[src/rtl/boa_peri_arbiter.sv]
// Two-requester round-robin arbiter in front of a registered-read MMIO peripheral bus.
// Define BOA_PERI_ARB_TIMEOUT_EN to abort address phases that wait TIMEOUT cycles.
module boa_peri_arbiter #(
   parameter int ALEN    = 32,
   parameter int TIMEOUT = 15
) (
   input  logic            clk,
   input  logic            rst,
   input  logic            m0_re,
   input  logic [3:0]      m0_we,
   input  logic [ALEN-1:2] m0_addr,
   input  logic [31:0]     m0_wdata,
   output logic            m0_ready,
   output logic [31:0]     m0_rdata,
   input  logic            m1_re,
   input  logic [3:0]      m1_we,
   input  logic [ALEN-1:2] m1_addr,
   input  logic [31:0]     m1_wdata,
   output logic            m1_ready,
   output logic [31:0]     m1_rdata,
   output logic            p_re,
   output logic [3:0]      p_we,
   output logic [ALEN-1:2] p_addr,
   output logic [31:0]     p_wdata,
   input  logic            p_ready,
   input  logic [31:0]     p_rdata,
   output logic            err
);

   localparam logic [1:0] S_IDLE = 2'd0;
   localparam logic [1:0] S_ADDR = 2'd1;
   localparam logic [1:0] S_DATA = 2'd2;
`ifdef BOA_PERI_ARB_TIMEOUT_EN
   localparam logic [1:0] S_ERR  = 2'd3;
   localparam int         CNT_W  = $clog2(TIMEOUT + 1);
`endif

   if (TIMEOUT < 1) begin : g_bad_timeout
      $error("boa_peri_arbiter: TIMEOUT must be at least 1");
   end

   logic [1:0]      state_q, state_d;
   logic            last_q, last_d;
   logic            owner_q, owner_d;
   logic            re_q, re_d;
   logic [3:0]      we_q, we_d;
   logic [ALEN-1:2] addr_q, addr_d;
   logic [31:0]     wdata_q, wdata_d;
`ifdef BOA_PERI_ARB_TIMEOUT_EN
   logic [CNT_W-1:0] cnt_q, cnt_d;
`endif

   logic req0, req1, gnt1;
   logic done;
   logic [31:0] rsp_data;

   assign req0 = m0_re | (|m0_we);
   assign req1 = m1_re | (|m1_we);
   // Under contention the requester that was not served last wins.
   assign gnt1 = req1 & (~req0 | ~last_q);

   always_comb begin
      state_d = state_q;
      last_d  = last_q;
      owner_d = owner_q;
      re_d    = re_q;
      we_d    = we_q;
      addr_d  = addr_q;
      wdata_d = wdata_q;
`ifdef BOA_PERI_ARB_TIMEOUT_EN
      cnt_d   = cnt_q;
`endif
      case (state_q)
         S_IDLE: begin
            if (req0 | req1) begin
               owner_d = gnt1;
               re_d    = gnt1 ? m1_re    : m0_re;
               we_d    = gnt1 ? m1_we    : m0_we;
               addr_d  = gnt1 ? m1_addr  : m0_addr;
               wdata_d = gnt1 ? m1_wdata : m0_wdata;
               state_d = S_ADDR;
`ifdef BOA_PERI_ARB_TIMEOUT_EN
               cnt_d   = '0;
`endif
            end
         end
         S_ADDR: begin
            if (p_ready) begin
               state_d = S_DATA;
`ifdef BOA_PERI_ARB_TIMEOUT_EN
            end else if (cnt_q == CNT_W'(TIMEOUT - 1)) begin
               state_d = S_ERR;
            end else begin
               cnt_d = cnt_q + 1'b1;
`endif
            end
         end
         S_DATA: begin
            last_d  = owner_q;
            state_d = S_IDLE;
         end
`ifdef BOA_PERI_ARB_TIMEOUT_EN
         S_ERR: begin
            last_d  = owner_q;
            state_d = S_IDLE;
         end
`endif
         default: state_d = S_IDLE;
      endcase
   end

   always_ff @(posedge clk) begin
      if (!rst) begin
         state_q <= S_IDLE;
         last_q  <= 1'b1;
         owner_q <= 1'b0;
         re_q    <= 1'b0;
         we_q    <= 4'b0;
         addr_q  <= '0;
         wdata_q <= '0;
`ifdef BOA_PERI_ARB_TIMEOUT_EN
         cnt_q   <= '0;
`endif
      end else begin
         state_q <= state_d;
         last_q  <= last_d;
         owner_q <= owner_d;
         re_q    <= re_d;
         we_q    <= we_d;
         addr_q  <= addr_d;
         wdata_q <= wdata_d;
`ifdef BOA_PERI_ARB_TIMEOUT_EN
         cnt_q   <= cnt_d;
`endif
      end
   end

   assign p_re    = (state_q == S_ADDR) & re_q;
   assign p_we    = (state_q == S_ADDR) ? we_q : 4'b0;
   assign p_addr  = addr_q;
   assign p_wdata = wdata_q;

`ifdef BOA_PERI_ARB_TIMEOUT_EN
   assign done     = (state_q == S_DATA) | (state_q == S_ERR);
   assign rsp_data = (state_q == S_ERR) ? 32'hFFFF_FFFF : p_rdata;
   assign err      = (state_q == S_ERR);
`else
   assign done     = (state_q == S_DATA);
   assign rsp_data = p_rdata;
   assign err      = 1'b0;
`endif

   assign m0_ready = done & ~owner_q;
   assign m1_ready = done & owner_q;
   assign m0_rdata = m0_ready ? rsp_data : 32'h0;
   assign m1_rdata = m1_ready ? rsp_data : 32'h0;

endmodule
[config.mk]
export PLATFORM = asap7
export DESIGN_NAME = boa_peri_arbiter
export DESIGN_NICKNAME = d
export VERILOG_FILES = /design/src/rtl/boa_peri_arbiter.sv
export SDC_FILE = /design/constraint.sdc
export NUM_CORES = 1
export LEC_CHECK = 0
export ABC_CLOCK_PERIOD_IN_PS = 230
export BUFFER_PORTS_ARGS = -buffer_cell BUFx2_ASAP7_75t_R
export CAP_MARGIN = 20
export CORE_MARGIN = 2.5
export CORE_UTILIZATION = 40
export CORNER = BC
export DETAILED_ROUTE_END_ITERATION = 12
export HOLD_SLACK_MARGIN = 10.0
export MAX_ROUTING_LAYER = M5
export PLACE_DENSITY = 0.72
export SLEW_MARGIN = 20
export SYNTH_ARGS = -nofsm -noshare
export SYNTH_HDL_FRONTEND = slang
export SYNTH_SLANG_ARGS = --single-unit
[constraint.sdc]
# times in ps, capacitances in fF
create_clock -name clk -period 230 [get_ports clk]
set_input_delay 34.5 -clock clk [delete_from_list [all_inputs] [get_ports clk]]
set_output_delay 34.5 -clock clk [all_outputs]
set_load 5 [all_outputs]
==> results.json <==
{
  "endpoint": "m0_rdata[10]",
  "cp-start-kind": "flip-flop",
  "nets": 932,
  "path_depth": 5,
  "ant_nets": 0,
  "combPwrFrac_pct": 33.7,
  "fin_crit_sh_pct": 96.0,
  "clk_pin_slew_ps": 17,
  "yosys_most_used_dff": "DFFHQNx1",
  "path_class": "flip-flop to output pin",
  "die_h_um": 17.1,
  "worst_pin_slew_ps": 111,
  "dieArea_um2": 293,
  "synth_xor_area_share_pct": 0,
  "htreeDepth": 3,
  "tns_ps": 0,
  "clock_sinks": 71,
  "finalPower_mw": 1.51,
  "wl_per_cell_um": 2.55,
  "synth_most_common_cell": "OA21x2",
  "critPathLaunch": "state_q[1]",
  "internal_power_mw": 1.06,
  "clockPowerShare_pct": 29.9,
  "netSwitchingFraction_pct": 29.8,
  "io_buffers": 301,
  "initialDrtViolationCount": 121,
  "synthSimpleGateAreaFrac_pct": 12.5,
  "grt-ovfl-total": 0,
  "synth_area_per_cell_um2": 0.123,
  "critPathBufInv": 3,
  "grt_setup_unrepaired": "false",
  "dp.cells": 838,
  "viasPerCell": 6.52,
  "routed_wl_um": 2180,
  "root_buffer": "BUFx4",
  "power_frac_seq_pct": 36.4,
  "syn-num-nets": 645,
  "critPathMaxFanout": 34,
  "p_switching_uw": 450,
  "cp_slowest_cell": "DFFHQNx1",
  "cts-buffers-inserted": 9,
  "ff2ff_setup_slack_ps": 42,
  "synth_comb_area_leader": "compound AO/OA/AOI/OAI gates",
  "drv_slew": 0,
  "status": "completed",
  "cap_violations": 0,
  "ff2ff_path_depth": 6,
  "irDropWorstVdd_mv": 5.50,
  "clock_latency_ps": 46,
  "p_leak_nw": 51.9,
  "hold_class": "input pin to flip-flop",
  "syn_area_um2": 58.7,
  "syn_inst": 476,
  "pin_count": 303,
  "synth_cell_type_count": 18,
  "final-setup-viol-count": 0,
  "grt_max_degree": 63,
  "max_clock_freq_mhz": 4530,
  "timing.rr.start": "state_q[1]",
  "yosys-top-cells-area": "DFFHQNx1 (35%), OA21x2 (22%), OA22x2 (15%)",
  "endpoint_kind": "output pin",
  "row_count": 44,
  "gp_congestion": 0.684,
  "yosysTopAreaCell": "DFFHQNx1",
  "timing.rr.end": "p_wdata[24]",
  "critPathRequiredTime_ps": 196,
  "hold_ws_ps": 12.2,
  "hpwl_um": 1820,
  "n_antenna_cell": 0,
  "synth_top_area_share_pct": 35.3,
  "initial_utilization_pct": 41.0,
  "die_x_um": 17.1,
  "fin_cells": 856,
  "core_um2": 143,
  "area.growth.synth_to_final_pct": 43.4,
  "path_cells": "INVx1 -> AND3x1 -> BUFx6f -> AND2x2 -> BUFx2",
  "drc": 0,
  "dr.pass1.iters": 4,
  "synth_warnings": 1,
  "synth_common_cells": "OA21x2 (127), INVx1 (74), DFFHQNx1 (71), AND2x2 (66), OA22x2 (62)",
  "max_stage_delay_ps": 40,
  "ys_ff_latch": 71,
  "fin_crit_ps": 221,
  "async_flop_share_pct": 0,
  "synthAdderAreaFrac_pct": 0,
  "seq_area_frac_synth_pct": 35.3,
  "crit_arrival_ps": 186,
  "slew_headroom_pct": 65.5,
  "synth_compound_area_share_pct": 40.7,
  "hold_viol_final": 0,
  "grt_pass1_vias": 5448,
  "critPathTopFamily": "buffers and inverters",
  "clock_skew_ps": 2.36,
  "grt_usage_pct": 11.3,
  "clk_path_buf_depth": 2,
  "vias": 5583,
  "p_per_area_nw_per_um2": 17900,
  "cts_tree": "built",
  "grt_pass1_wl_um": 3220,
  "drive_above_1_share_pct": 77.6
}
## worst register-to-register path, delay by kind of cell, from the launching register on
kind            cells  stage delay (ps)
buf+inv             2               47
simple gates        1               18
flops               1               42
compound gates      3               74
## layout make-up
| type | count | area [um2] |
|---|---|---|
| Clock buffer | 14 | 2.33 |
| Clock inverter | 2 | 0.146 |
| Fill cell | 770 | 58.9 |
| Inverter | 74 | 3.24 |
| Multi-Input combinational cell | 287 | 31.2 |
| Sequential cell | 71 | 20.7 |
| Tap cell | 88 | 2.57 |
| Tie cell | 1 | 0.0437 |
| Timing Repair Buffer | 319 | 23.9 |
## cells by family (layout without fill, tap and decap cells)
group	count (synthesis)	in the layout
compound gates	204	204
buf+inv	117	409
flops	71	71
other cells	1	1
simple gates	83	83
## repair_timing
item | in CTS | in global routing
gates resized for setup | 2 | 5
setup buffers | 1 | 0
hold buffers | 1 | 0
setup endpoints to repair | 64 | 63
endpoints found under the hold margin | 1 | 0
## metal layers
| metal | routed length [um] | part of all wire [%] | GRT usage [%] | vias up |
|---|---|---|---|---|
| M3 | 810 | 37 | 14.0 | 459 |
| M7 | 0 | 0 | - | - |
| M6 | 0 | 0 | - | 0 |
| M4 | 412 | 19 | 7.33 | 148 |
| M5 | 213 | 9.8 | 5.27 | 0 |
| M1 | - | - | - | 2189 |
| M2 | 743 | 34 | 16.7 | 2787 |
## worst min-delay path by stage
stage            start          to  slack, ps  cells past startpoint
6_report       p_ready  state_q[1]         12                      3
3_5_place_dp   p_ready  state_q[1]         50                      2
2_1_floorplan  p_ready  state_q[1]         35                      1
4_1_cts        p_ready  state_q[1]         11                      3
3_3_place_gp   p_ready  state_q[1]         49                      2
5_1_grt        p_ready  state_q[1]         10                      3
## power by group through the flow
stage	clock [mW]	sequential, mW	combinational (mW)
after floorplan	0	0.564	0.358
after global placement	0	0.566	0.508
after detailed placement	0	0.566	0.510
after CTS	0.455	0.550	0.514
after global routing	0.470	0.552	0.531
final	0.451	0.550	0.509
## through the flow
step	setup slack, ps	utilization [%]	cell area (um2)
2_1_floorplan	40.5	-	58.7
3_3_place_gp	24.5	56.9	81.4
3_5_place_dp	21.1	56.9	81.4
4_1_cts	1.90	58.8	84.1
5_1_grt	0.185	58.8	84.2
6_report	9.27	58.8	84.2
## sequential cells by signal (all words and copies together), names as in the netlist
name / count
p_wdata: 32
p_addr: 30
we_q: 4
state_q: 2
last_q: 1
owner_q: 1
re_q: 1
## cells in the final DEF (no fill, tap or decap), types with 3 or more instances in the layout
| cell | netlist | routed |
|---|---|---|
| NOR2x1 | 4 | 4 |
| AO32x1 | 3 | 3 |
| INVx1 | 74 | 74 |
| BUFx2 | 35 | 303 |
| AO221x1 | 5 | 5 |
| OA211x2 | 5 | 5 |
| BUFx3 | 4 | 10 |
| AND2x2 | 66 | 66 |
| DFFHQNx1 | 71 | 70 |
| BUFx6f | 4 | 7 |
| AND3x1 | 8 | 8 |
| BUFx4 | 0 | 9 |
| OA22x2 | 62 | 62 |
| OA21x2 | 127 | 127 |
(Power assumes the default switching activity.)
